--- src/rtl/glb_weight_loader.sv ---
// Streams per-PE filter rows from the weight GLB into the PE weight scratchpads.
// A 2-entry skid FIFO absorbs the GLB's registered read latency under backpressure.
module glb_weight_loader #(
    parameter int DATA_BITWIDTH      = 16,
    parameter int ADDR_BITWIDTH      = 10,
    parameter int NUM_PE             = 3,
    parameter int PE_BITWIDTH        = $clog2(NUM_PE) + 1,
    parameter int SPAD_ADDR_BITWIDTH = 4
) (
    input  logic                          clk,
    input  logic                          reset,
    input  logic                          start,
    input  logic [ADDR_BITWIDTH-1:0]      cfg_base_addr,
    input  logic [SPAD_ADDR_BITWIDTH:0]   cfg_filt_len,
    input  logic [PE_BITWIDTH-1:0]        cfg_num_pe,
    output logic                          glb_read_req,
    output logic [ADDR_BITWIDTH-1:0]      glb_r_addr,
    input  logic [DATA_BITWIDTH-1:0]      glb_r_data,
    output logic                          w_valid,
    input  logic                          w_ready,
    output logic [DATA_BITWIDTH-1:0]      w_data,
    output logic [PE_BITWIDTH-1:0]        w_pe_sel,
    output logic [SPAD_ADDR_BITWIDTH-1:0] w_spad_addr,
    output logic                          busy,
    output logic                          done,
    output logic [1:0]                    dbg_state_o
);
    localparam int LEN_W = SPAD_ADDR_BITWIDTH + 1;

    typedef enum logic [1:0] {
        S_IDLE  = 2'd0,
        S_ISSUE = 2'd1,
        S_DRAIN = 2'd2,
        S_DONE  = 2'd3
    } state_t;

    state_t                        state_q, state_d;
    logic [LEN_W-1:0]              filt_len_q;
    logic [PE_BITWIDTH-1:0]        num_pe_q;
    logic [ADDR_BITWIDTH-1:0]      rd_addr_q;
    logic [PE_BITWIDTH-1:0]        rd_pe_q;
    logic [SPAD_ADDR_BITWIDTH-1:0] rd_idx_q;
    logic                          inflight_q;
    logic [PE_BITWIDTH-1:0]        tag_pe_q;
    logic [SPAD_ADDR_BITWIDTH-1:0] tag_idx_q;

    logic [DATA_BITWIDTH-1:0]      fifo_data_q [2];
    logic [PE_BITWIDTH-1:0]        fifo_pe_q   [2];
    logic [SPAD_ADDR_BITWIDTH-1:0] fifo_idx_q  [2];
    logic                          wr_ptr_q, rd_ptr_q;
    logic [1:0]                    fifo_cnt_q;

    logic pop, issue, room, last_idx, last_pe, head_last, degenerate;

    assign w_valid     = (fifo_cnt_q != 2'd0);
    assign w_data      = fifo_data_q[rd_ptr_q];
    assign w_pe_sel    = fifo_pe_q[rd_ptr_q];
    assign w_spad_addr = fifo_idx_q[rd_ptr_q];
    assign pop         = w_valid && w_ready;

    // A read may only go out when its word is guaranteed a FIFO slot on return.
    assign room       = (fifo_cnt_q + {1'b0, inflight_q}) < 2'd2;
    assign issue      = (state_q == S_ISSUE) && (room || pop);
    assign last_idx   = ({1'b0, rd_idx_q} == filt_len_q - LEN_W'(1));
    assign last_pe    = (rd_pe_q == num_pe_q - PE_BITWIDTH'(1));
    assign head_last  = (w_pe_sel == num_pe_q - PE_BITWIDTH'(1)) &&
                        ({1'b0, w_spad_addr} == filt_len_q - LEN_W'(1));
    assign degenerate = (cfg_filt_len == '0) || (cfg_num_pe == '0);

    always_comb begin
        state_d      = state_q;
        glb_read_req = issue;
        glb_r_addr   = rd_addr_q;
        busy         = (state_q == S_ISSUE) || (state_q == S_DRAIN);
        done         = (state_q == S_DONE);
        dbg_state_o  = state_q;
        case (state_q)
            S_IDLE:  if (start) state_d = degenerate ? S_DONE : S_ISSUE;
            S_ISSUE: if (issue && last_idx && last_pe) state_d = S_DRAIN;
            S_DRAIN: if (pop && head_last) state_d = S_DONE;
            S_DONE:  state_d = S_IDLE;
            default: state_d = S_IDLE;
        endcase
    end

    always_ff @(posedge clk) begin
        if (reset) begin
            state_q    <= S_IDLE;
            filt_len_q <= '0;
            num_pe_q   <= '0;
            rd_addr_q  <= '0;
            rd_pe_q    <= '0;
            rd_idx_q   <= '0;
            inflight_q <= 1'b0;
            tag_pe_q   <= '0;
            tag_idx_q  <= '0;
            wr_ptr_q   <= 1'b0;
            rd_ptr_q   <= 1'b0;
            fifo_cnt_q <= 2'd0;
            for (int i = 0; i < 2; i++) begin
                fifo_data_q[i] <= '0;
                fifo_pe_q[i]   <= '0;
                fifo_idx_q[i]  <= '0;
            end
        end else begin
            state_q <= state_d;
            if (state_q == S_IDLE && start) begin
                filt_len_q <= cfg_filt_len;
                num_pe_q   <= cfg_num_pe;
                rd_addr_q  <= cfg_base_addr;
                rd_pe_q    <= '0;
                rd_idx_q   <= '0;
            end else if (issue) begin
                rd_addr_q <= rd_addr_q + ADDR_BITWIDTH'(1);
                if (last_idx) begin
                    rd_idx_q <= '0;
                    rd_pe_q  <= rd_pe_q + PE_BITWIDTH'(1);
                end else begin
                    rd_idx_q <= rd_idx_q + SPAD_ADDR_BITWIDTH'(1);
                end
            end
            inflight_q <= issue;
            if (issue) begin
                tag_pe_q  <= rd_pe_q;
                tag_idx_q <= rd_idx_q;
            end
            // GLB data is valid exactly one cycle after the request.
            if (inflight_q) begin
                fifo_data_q[wr_ptr_q] <= glb_r_data;
                fifo_pe_q[wr_ptr_q]   <= tag_pe_q;
                fifo_idx_q[wr_ptr_q]  <= tag_idx_q;
                wr_ptr_q              <= ~wr_ptr_q;
            end
            if (pop) rd_ptr_q <= ~rd_ptr_q;
            case ({inflight_q, pop})
                2'b10:   fifo_cnt_q <= fifo_cnt_q + 2'd1;
                2'b01:   fifo_cnt_q <= fifo_cnt_q - 2'd1;
                default: fifo_cnt_q <= fifo_cnt_q;
            endcase
        end
    end
endmodule

--- config.mk ---
export PLATFORM = asap7
export DESIGN_NAME = glb_weight_loader
export DESIGN_NICKNAME = d
export VERILOG_FILES = /design/src/rtl/glb_weight_loader.sv
export SDC_FILE = /design/constraint.sdc
export NUM_CORES = 1
export LEC_CHECK = 0
export BUFFER_PORTS_ARGS = -buffer_cell BUFx2_ASAP7_75t_R
export CORE_MARGIN = 1.5
export CORE_UTILIZATION = 50
export CORNER = BC
export CTS_BUF_LIST = BUFx8_ASAP7_75t_R
export CTS_CLUSTER_SIZE = 24
export DETAILED_ROUTE_END_ITERATION = 6
export PLACE_DENSITY = 0.74
export SETUP_SLACK_MARGIN = 15.0
export SYNTH_ARGS = -nofsm -noshare
export SYNTH_HDL_FRONTEND = slang
export SYNTH_SLANG_ARGS = --single-unit
--- constraint.sdc ---
# times in ps, capacitances in fF
create_clock -name clk -period 260 [get_ports clk]
set_input_delay 13 -clock clk [delete_from_list [all_inputs] [get_ports clk]]
set_output_delay 13 -clock clk [all_outputs]
set_load 5 [all_outputs]
# After elaboration in Yosys (flattened, before gate mapping)
# Memories as Yosys holds them, arrays and structs flattened. A register that Yosys moved wholly into a read port is not among the register bits.
# Cells that the tools add are included.
# totals
register_bits	39
ram_bits	46
in_bits	38
output_inout_bits	39
wordCells	89
memories	3
# mem_list
memory	words	width	read_ports	rd_clocked_by_memory_dff	write_ports	line	rtl
fifo_data_q	2	16	1	1	2	47	logic [DATA_BITWIDTH-1:0] fifo_data_q [2];
fifo_idx_q	2	4	1	1	2	49	logic [SPAD_ADDR_BITWIDTH-1:0] fifo_idx_q [2];
fifo_pe_q	2	3	1	1	2	48	logic [PE_BITWIDTH-1:0] fifo_pe_q [2];
# op_classes
n_addsub	8
order_cmp	1
eq_ne	12
mux	29
bitwise_logic	2
n_reduce_logical	22
# ops
operator	n
two-way mux 10 bit	2
two-way mux 1 bit	17
two-way mux 16 bit	1
OR reduction 16 bit	1
adder 10 x 1 -> 10 bit, second input constant	1
equality test 4 x 5 -> 1 bit	2
two-way mux 2 bit	4
two-way mux 4 bit	2
one-hot mux 2 bit (4 select lines)	1
logical AND 1 bit	7
equality test 2 bit, second input constant	3
equality test 3 bit	2
nonzero test 2 bit	3
zero test 5 bit	1
subtractor 5 x 1 -> 5 bit, second input constant	1
adder 4 x 1 -> 4 bit, second input constant	1
equality test 2 x 1 -> 1 bit, second input constant	2
inequality test 2 x 1 -> 1 bit, second input constant	2
one-hot mux 2 bit (2 select lines)	1
OR reduction 4 bit	1
adder 3 x 1 -> 3 bit, second input constant	1
zero test 3 bit	1
logical OR 1 bit	3
two-way mux 3 bit	1
other kinds (12)	13

# Logic depth before layout (Yosys ltp)
# Gate-level depths: netlist (run 1).
# logic_depth
word_depth	8
mapped_depth	10
ltp_nobuf	8

# Least setup slack after synthesis (run 1)
# No wires, ideal clock.
# synth_timing
path_type	flip-flop to flip-flop
startpoint	reg (tool-made name)
endpoint	reg state_q[0] (netlist: dbg_state_o[0])
setup_time_ps	15.2
arrival_time_ps	202.6
required_ps	244.8
setup_slack_ps	42.2
path_stages_with_launch	9
n_path_buf	1
period_less_slack_ps	217.8
path_cell_list	DFFHQNx1 BUFx3 AND2x2 AOI21x1 NAND2x1 OA211x2 AND3x1 AND5x1 OA211x2
# synth_lines
element	line	rtl
end signal: assignment	106	state_q <= state_d;
end: declaration	37	state_t state_q, state_d;

==> impl_metrics.csv, run 1 <==
group,metric,value,unit
cells_and_area,nets,633,
yosys,ys_warn_count,1,
global_route,grt_max_degree,50,
yosys,synth_area,62.2,um^2
pwr,ir_drop,8380,uV
cts,cts_inserted_buffers,9,
place,dp_cells,621,
status,status,"finished, final reports clean",
place,io_buffers,76,
yosys,syn_area_per_cell,0.128,um^2
global_route,busiest_layer,"M2",
floorplan,fp.dieW,14.1,um
pwr,switching_share,31.3,%
yosys,synthCells,486,
place,pre_cts_slack,40.3,ps
worst_setup_path,cp_slowest_cell,"DFFHQNx1",
timing,max-slew-margin-rel,61.4,%
timing,period_share,84.4,%
worst_setup_path,cp_max_fo,32,
worst_setup_path,r2r_end,"rd_idx_q[3]",
pwr,cell_internal_pwr,0.917,mW
cts,holdBufCountCts,43,
timing,hold_violations,0,
pwr,pwr-share-comb,28.7,%
timing,worst_slew_pin_slew,123,ps
pwr,p_leak,47.5,nW
pwr,netSwitchingPower,0.417,mW
worst_setup_path,path_cells,"BUFx3, NAND2x1, OA21x2, BUFx2",
global_route,grt_pass1_wl,2030,um
min_path,min-delay-start,"cfg_base_addr[3]",
global_route,gr-usage-m3,15.4,%
yosys,synth_nets,524,
detailed_routing,drt-initial-drc-count,88,
place,routabilityCongestion,0.547,
cells_and_area,drive_gt1_share,45.0,%
cts,cts_buffer_depth,2,
worst_setup_path,worstPathRequired,247,ps
detailed_routing,drc,0,
worst_setup_path,start_kind,"flop",
pwr,p_seq_share,43.3,%
global_route,grtUsageTotal,7.76,%
timing,setup_viol,0,
cts,clock_latency,42,ps
timing,max_freq,4560,MHz
yosys,ys_seq_area_share,40.3,%
cells_and_area,nFillCells,640,
place,place_area,68.5,um^2
yosys,yosysTopAreaCellShare,40.3,%
cts,cts_setup_buffers,0,
floorplan,pin_count,77,
cts,clkSinkCount,86,
pwr,powerDensity,18100,nW/um^2
global_route,grt_pass1_vias,4333,
floorplan,initial_utilization,51.7,%
floorplan,dieArea,200,um^2
timing,slew_viol_final,0,
pwr,clock_power_share,28.0,%
timing,period_needed,219,ps
run,maxCapViolCount,0,
worst_setup_path,crit_arrival,206,ps
yosys,synth.distinct_cells,33,
cells_and_area,layoutNonFillerInstCount,680,
global_route,overflow,0,
cts,ctsResizeCount,0,
cts,cts_tree,"built",
yosys,netlist_top_cells_area,"DFFHQNx1 40%, OA21x2 8.4%, NAND2x1 5.1%",
worst_setup_path,criticalPathCategory,"flop to output pin",
timing,worst_clock_skew,3.23,ps
cells_and_area,fin_area,73.8,um^2
detailed_routing,drt_wl_total,1250,um
floorplan,fp.dieH,14.1,um
cts,root_buffer,"BUFx8",
cts,htreeDepth,3,
detailed_routing,wl_per_cell,1.84,um
min_path,min-delay-path-class,"input pin to flop",
worst_setup_path,max_stage_delay,55,ps
timing,fin_ws,40.6,ps
yosys,yosysTopAreaCell,"DFFHQNx1",
yosys,yosys_register_bits,86,
cts,clk_pin_slew,15,ps
global_route,use_m2,17.4,%
global_route,gr-usage-m4,2.54,%
detailed_routing,num_vias,4518,
worst_setup_path,path_delay_family,"buffers and inverters",
worst_setup_path,path_buf_inv,2,
min_path,hold_path_depth,3,
floorplan,core,120,um^2
cells_and_area,insertedDiodeCount,0,
worst_setup_path,endpoint_kind,"output pin",
worst_setup_path,rrSetupSlack,42,ps
floorplan,rows,40,
timing,rsz0062_at_grt,"no",
min_path,min_to,"glb_r_addr[3]",
worst_setup_path,reg2reg_depth,7,
worst_setup_path,rr_startpoint,"filt_len_q[2]",
timing,fin_tns_setup,0,ps
detailed_routing,viasPerCell,6.64,
cells_and_area,areaGrowthSynthToFinish,18.7,%
place,dpl.hpwl,893,um
detailed_routing,first_pass_iters,4,
detailed_routing,ant_nets,0,
worst max-delay path by stage:
| stage | start | to | slack [ps] | depth (start not counted) |
|---|---|---|---|---|
| 2_1_floorplan | flop | dbg_state_o[0] | 42 | 8 |
| 3_3_place_gp | filt_len_q[2] | rd_idx_q[0] | 43 | 7 |
| 3_5_place_dp | flop | dbg_state_o[0] | 40 | 7 |
| 4_1_cts | filt_len_q[2] | rd_idx_q[0] | 44 | 7 |
| 5_1_grt | flop | w_data[7] | 34 | 4 |
| 6_report | flop | w_data[7] | 41 | 4 |
metal layers:
metal / wire length, um / vias up
M3: 606 / 255
M5: 37 / 0
M4: 106 / 44
M2: 497 / 2366
M1: - / 1853
M6: 0 / 0
M7: 0 / -
worst reg2reg max path: stages, from the launching register on:
cell and delay (ps):
DFFHQNx1 57, AND3x1 27, AND4x1 16, OR4x1 26, OA211x2 38, INVx2 11, AND2x4 16, AND3x2 20
final cells by class:
type,count,area (um^2),area share (%)
repair buffers,128,9.52,12.9
multi-input cells,301,31.6,42.8
clock inverters,6,0.452,0.612
inverters,69,3.09,4.19
well taps,80,2.33,3.16
flip-flops and latches,86,25.1,34.0
clock buffers,10,1.75,2.37
cells in the mapped netlist:
master	n
XNOR2x2	14
OR2x2	6
AND5x1	1
OAI22x1	7
OA21x2	51
NOR2x1	10
OR3x1	19
BUFx6f	2
OR4x1	3
OR5x1	1
AOI211x1	1
DFFHQNx1	86
OA211x2	22
INVx1	65
AND4x1	9
NAND3x1	1
BUFx2	23
AND3x1	15
AND3x2	2
INVx2	3
XOR2x2	4
NAND2x1	36
AO22x1	16
XNOR2x1	1
AND3x4	1
OAI21x1	13
INVx3	1
BUFx3	5
AND2x2	22
AOI21x1	10
AO21x1	32
AND2x4	1
AO32x1	3
power groups by stage:
stage / Combinational [mW] / Clock [mW] / Sequential, mW
after floorplan: 0.304 / 0 / 0.589
after global placement: 0.368 / 0 / 0.594
after detailed placement: 0.370 / 0 / 0.594
after CTS: 0.385 / 0.376 / 0.579
after global routing: 0.400 / 0.390 / 0.580
final: 0.383 / 0.373 / 0.578
registers in the layout, summed over array words and instances (netlist names), named ones only:
| name | flops |
|---|---|
| tag_pe_q | 3 |
| rd_ptr_q | 1 |
| glb_r_addr | 10 |
| dbg_state_o | 2 |
| num_pe_q | 3 |
| rd_idx_q | 4 |
| wr_ptr_q | 1 |
| fifo_pe_q | 6 |
| fifo_idx_q | 8 |
| tag_idx_q | 4 |
| inflight_q | 1 |
| fifo_data_q | 32 |
| rd_pe_q | 3 |
| fifo_cnt_q | 2 |
| filt_len_q | 5 |
stage by stage:
stage / total power, mW / hold slack (ps) / util [%]
2_1_floorplan: 0.893 / 15.6 / -
3_3_place_gp: 0.962 / 28.6 / 57.0
3_5_place_dp: 0.965 / 28.8 / 57.0
4_1_cts: 1.34 / 2.14 / 61.4
5_1_grt: 1.37 / 1.23 / 61.4
6_report: 1.33 / 2.63 / 61.4
logic make-up after synthesis:
logic type                Yosys count  synth area share [%]
AOI/OAI and AO/OA                 155                  27.2
xor gates and xnor gates           19                  4.93
buffers and inverters              99                  8.84
DFF                                86                  40.3
and+or+nand+nor                   127                  18.7
cell usage in the layout (no fill, tap or decap), drive strengths merged, types with 6 or more instances in the layout:
cell type	count
BUF	138
DFFHQN	86
INV	75
OA21	51
NAND2	36
AO21	32
AND2	23
OA211	22
OR3	19
AND3	18
AO22	16
XNOR2	15
OAI21	13
AOI21	10
NOR2	10
AND4	9
OAI22	7
OR2	6
(Power assumes the default switching activity.)
==> inputs of run 2 (changes only) <==
--- a/config.mk
+++ b/config.mk
@@ -12,7 +12,7 @@
 export CTS_BUF_LIST = BUFx8_ASAP7_75t_R
 export CTS_CLUSTER_SIZE = 24
 export DETAILED_ROUTE_END_ITERATION = 6
-export PLACE_DENSITY = 0.74
+export PLACE_DENSITY = 0.77
 export SETUP_SLACK_MARGIN = 15.0
 export SYNTH_ARGS = -nofsm -noshare
 export SYNTH_HDL_FRONTEND = slang
==> constraint.sdc (replaced) <==
# times in ps, capacitances in fF
create_clock -name clk -period 200 [get_ports clk]
set_input_delay 10 -clock clk [delete_from_list [all_inputs] [get_ports clk]]
set_output_delay 10 -clock clk [all_outputs]
set_load 5 [all_outputs]
==> impl_metrics.csv, run 2 (synthesis gave the netlist of run 1 again) <==
group,metric,value,unit
cells_and_area,layout_common_cells,"105 x BUFx2, 83 x DFFHQNx1, 64 x INVx1",
status,violations,"setup timing",
cells_and_area,largest_reg_flops,32,
status,status,"finished, violations left",
pwr,powerDensity,22900,nW/um^2
min_path,min-delay-start,"cfg_filt_len[2]",
detailed_routing,viasPerCell,6.63,
cts,clk_pin_slew,15,ps
detailed_routing,wl_m2,496,um
detailed_routing,route.m4.wl,130,um
worst_setup_path,crit_arrival,239,ps
global_route,grt_max_degree,32,
place,dp_cells,665,
worst_setup_path,endpoint_kind,"flop",
worst_setup_path,rrSetupSlack,-5,ps
place,routabilityCongestion,0.529,
timing,rsz0062_at_grt,"yes",
cells_and_area,drive_gt1_share,54.1,%
floorplan,pin_count,77,
place,io_buffers,76,
pwr,ir_drop,11000,uV
timing,timing.hold.ws,0.668,ps
worst_setup_path,cp_max_fo,5,
cells_and_area,insertedDiodeCount,0,
detailed_routing,drt-initial-drc-count,91,
cts,htreeDepth,3,
timing,period_share,102,%
detailed_routing,drt_wl_total,1330,um
detailed_routing,wl_per_cell,1.80,um
floorplan,fp.dieH,14.1,um
timing,setup_viol,6,
cells_and_area,layoutNonFillerInstCount,742,
place,place_area,72.8,um^2
cts,clock_latency,42,ps
min_path,min_to,"filt_len_q[2]",
cts,cts_tree,"built",
global_route,grtUsageTotal,8.48,%
cts,clkSinkCount,86,
global_route,overflow,0,
place,dpl.hpwl,942,um
cells_and_area,nets,695,
timing,worst_clock_skew,2.41,ps
floorplan,fp.dieW,14.1,um
run,maxCapViolCount,0,
cells_and_area,regMostFlops,"fifo_data_q",
cells_and_area,areaGrowthSynthToFinish,33.5,%
min_path,min-delay-path-class,"input pin to flop",
floorplan,rows,40,
floorplan,dieArea,200,um^2
place,pre_cts_slack,-8.03,ps
detailed_routing,dr_wl_m3,664,um
floorplan,initial_utilization,51.7,%
cells_and_area,fin_util,69.1,%
detailed_routing,first_pass_iters,3,
detailed_routing,ant_nets,0,
global_route,grt_pass1_vias,4745,
worst_setup_path,reg2reg_depth,7,
worst_setup_path,criticalPathCategory,"flop to flop",
worst_setup_path,worstPathRequired,234,ps
cts,cts_inserted_buffers,9,
cells_and_area,fin_area,83.0,um^2
detailed_routing,routed.top_layer,"M5",
cells_and_area,final_common_cell,"BUFx2",
timing,period_needed,205,ps
timing,max_freq,4880,MHz
detailed_routing,num_vias,4918,
worst_setup_path,r2r_end,"rd_pe_q[1]",
worst_setup_path,rr_startpoint,"filt_len_q[1]",
pwr,p_leak,59.5,nW
cts,cts_buffer_depth,2,
worst_setup_path,start_kind,"flop",
timing,fin_ws,-4.95,ps
global_route,grt_pass1_wl,2210,um
timing,slew_viol_final,0,
timing,max-slew-margin-rel,77.8,%
detailed_routing,drc,0,
timing,worst_slew_pin_slew,71.1,ps
min_path,hold_path_depth,3,
cts,root_buffer,"BUFx8",
worst_setup_path,crit_start,"filt_len_q[1]",
timing,hold_violations,0,
floorplan,core,120,um^2
run 2: layout make-up:
cell class | instances | area (um^2)
fill | 568 | 37.2
multi-input combinational | 301 | 32.9
timing repair buffer | 190 | 17.2
inverter | 69 | 3.13
clock buffer | 10 | 1.75
sequential | 86 | 25.1
clock inverter | 6 | 0.554
tap | 80 | 2.33
run 2: per-layer routing:
metal,vias to the layer above,global-route usage (%)
M4,40,2.90
M1,1977,-
M5,0,2.41
M3,296,17.7
M6,0,0
M7,-,0
M2,2605,18.2
run 2: repair_timing:
item                                    in CTS  in global routing
endpoints found under the setup margin      29                 42
hold buffers                                46                  1
setup buffers                                8                  4
hold endpoints to repair                    44                  1
pin swaps                                   12                  8
gates resized for setup                     87                  6
gates cloned                                 2                  0
run 2: per-stage QoR:
step                setup TNS (ps)  total power [mW]
detailed placement           -33.1              1.31
CTS                          -12.9              1.89
global placement             -11.1              1.30
finish                       -22.5              1.90
global route                 -73.0              1.95
floorplan                    -65.0              1.17
run 2: critical path, cell delays in order, from the launching register on:
cell and delay, ps:
DFFHQNx1 52, AND3x1 27, AND4x1 23, OR4x1 13
OA211x2 29, BUFx6f 17, AND3x1 18, OA21x2 16
run 2: power by group:
| group | leakage (nW) | internal [mW] | total [mW] | switching [mW] |
|---|---|---|---|---|
| Clock | 1.95 | 0.247 | 0.503 | 0.257 |
| Sequential | 14.2 | 0.711 | 0.750 | 0.0390 |
| Combinational | 43.4 | 0.351 | 0.648 | 0.297 |
run 2: worst max-delay path by stage:
stage | to | slack, ps | cells after the start
global placement | dbg_state_o[0] | -5 | 8
finish | rd_pe_q[1] | -5 | 7
detailed placement | dbg_state_o[0] | -8 | 8
CTS | dbg_state_o[0] | -3 | 7
floorplan | dbg_state_o[0] | -13 | 8
global route | dbg_state_o[0] | -10 | 7
==> inputs of run 3 (changes only) <==
--- a/config.mk
+++ b/config.mk
@@ -12,7 +12,7 @@
 export CTS_BUF_LIST = BUFx8_ASAP7_75t_R
 export CTS_CLUSTER_SIZE = 24
 export DETAILED_ROUTE_END_ITERATION = 6
-export PLACE_DENSITY = 0.77
+export PLACE_DENSITY = 0.76
 export SETUP_SLACK_MARGIN = 15.0
 export SYNTH_ARGS = -nofsm -noshare
 export SYNTH_HDL_FRONTEND = slang
==> impl_metrics.csv, run 3 (synthesis gave the netlist of run 1 again) <==
group,metric,value,unit
min_path,min-delay-path-class,"input pin to flop",
status,status,"finished, violations left",
timing,rsz0062_at_grt,"yes",
worst_setup_path,cp_max_fo,5,
place,dp_cells,658,
global_route,grt_pass1_wl,2170,um
cells_and_area,regMostFlops,"fifo_data_q",
place,pre_cts_slack,-7.38,ps
cells_and_area,layoutNonFillerInstCount,734,
timing,max_freq,4920,MHz
global_route,grt_pass1_vias,4650,
pwr,powerDensity,22900,nW/um^2
floorplan,initial_utilization,51.7,%
worst_setup_path,start_kind,"flop",
global_route,overflow,0,
timing,hold_violations,0,
place,routabilityCongestion,0.534,
cts,clkSinkCount,86,
place,dpl.hpwl,935,um
detailed_routing,num_vias,4854,
pwr,ir_drop,11900,uV
cts,htreeDepth,3,
detailed_routing,drt-initial-drc-count,127,
floorplan,fp.dieW,14.1,um
cells_and_area,areaGrowthSynthToFinish,29.4,%
floorplan,core,120,um^2
cts,clock_latency,43,ps
worst_setup_path,endpoint_kind,"flop",
timing,fin_tns_setup,-3.81,ps
timing,max-slew-margin-rel,77.9,%
worst_setup_path,worstPathRequired,237,ps
floorplan,fp.dieH,14.1,um
global_route,grtUsageTotal,8.36,%
timing,worst_slew_pin_slew,70.8,ps
detailed_routing,first_pass_iters,2,
pwr,finalPower,1.84,mW
cells_and_area,nFillCells,601,
cells_and_area,drive_gt1_share,51.8,%
worst_setup_path,criticalPathCategory,"flop to flop",
run,maxCapViolCount,0,
cells_and_area,fin_util,66.9,%
cells_and_area,insertedDiodeCount,0,
detailed_routing,viasPerCell,6.61,
cells_and_area,nets,687,
global_route,grt_max_degree,40,
timing,slew_viol_final,0,
cells_and_area,largest_reg_flops,32,
cts,cts_inserted_buffers,9,
status,violations,"setup timing",
cts,cts_buffer_depth,2,
cts,clk_pin_slew,15,ps
min_path,hold_path_depth,4,
floorplan,dieArea,200,um^2
timing,period_needed,203,ps
pwr,p_leak,56.0,nW
cells_and_area,layout_common_cells,"118 x BUFx2, 81 x DFFHQNx1, 62 x INVx1",
timing,worst_clock_skew,2.68,ps
detailed_routing,ant_nets,0,
worst_setup_path,reg2reg_depth,8,
timing,setup_viol,3,
detailed_routing,drt_wl_total,1350,um
cts,root_buffer,"BUFx8",
detailed_routing,drc,0,
timing,period_share,102,%
floorplan,rows,40,
timing,fin_ws,-3.10,ps
place,io_buffers,76,
cells_and_area,fin_area,80.4,um^2
cells_and_area,final_common_cell,"BUFx2",
detailed_routing,wl_per_cell,1.84,um
floorplan,pin_count,77,
worst_setup_path,crit_arrival,240,ps
place,place_area,72.1,um^2
cts,cts_tree,"built",
timing,timing.hold.ws,2.38,ps
run 3: cell types whose count changed in the layout (fill, tap and decap cells not counted), sizes merged:
cell / change
BUF: -9
CKINVDC: +1
run 3: timing repair:
item | 4_1_cts | 5_1_grt
pin swaps | 16 | 12
resized for setup | 23 | 15
hold endpoints to repair | 44 | 0
setup buffers | 9 | 4
hold buffers | 47 | 0
setup endpoints to repair | 33 | 34
run 3: area by class of cell:
| type | instances | area [um^2] | area share, % |
|---|---|---|---|
| repair buffers | 182 | 15.2 | 18.9 |
| multi-input cells | 301 | 32.1 | 40.0 |
| well taps | 80 | 2.33 | 2.90 |
| clock buffers | 9 | 1.57 | 1.96 |
| clock inverters | 7 | 0.904 | 1.12 |
| flip-flops and latches | 86 | 25.2 | 31.3 |
| inverters | 69 | 3.16 | 3.93 |
run 3: critical path, stage by stage, from the launching register on:
cell and delay, ps:
DFFHQNx2 48, BUFx6f 18, AND2x2 15, AOI21x1 15, XNOR2x2 24, AO21x1 11
AND3x1 17, AND5x1 28, OA211x2 19
run 3: path summary, 6_finish.rpt:
| kind | from | end | slack, ps |
|---|---|---|---|
| setup / recovery | flop | dbg_state_o[0] | -3 |
| hold / removal | w_ready | fifo_cnt_q[1] | 2 |
| setup reg to reg | flop | dbg_state_o[0] | -3 |
| hold reg to reg | fifo_pe_q[0][2] | fifo_pe_q[0][2] | 37 |
run 3: where the power goes:
| part | internal (mW) | switching [mW] | total [mW] |
|---|---|---|---|
| Combinational | 0.307 | 0.284 | 0.591 |
| Clock | 0.231 | 0.269 | 0.500 |
| Sequential | 0.711 | 0.0364 | 0.747 |
| Total | 1.25 | 0.590 | 1.84 |
run 3: layer usage:
metal	wire length, um	part of all wire, %	vias up	GRT usage, %
M7	0	0	-	0
M6	0	0	0	0
M5	34	2.5	0	2.41
M4	109	8.1	44	2.72
M3	691	51	263	17.6
M2	511	38	2586	17.9
M1	-	-	1961	-
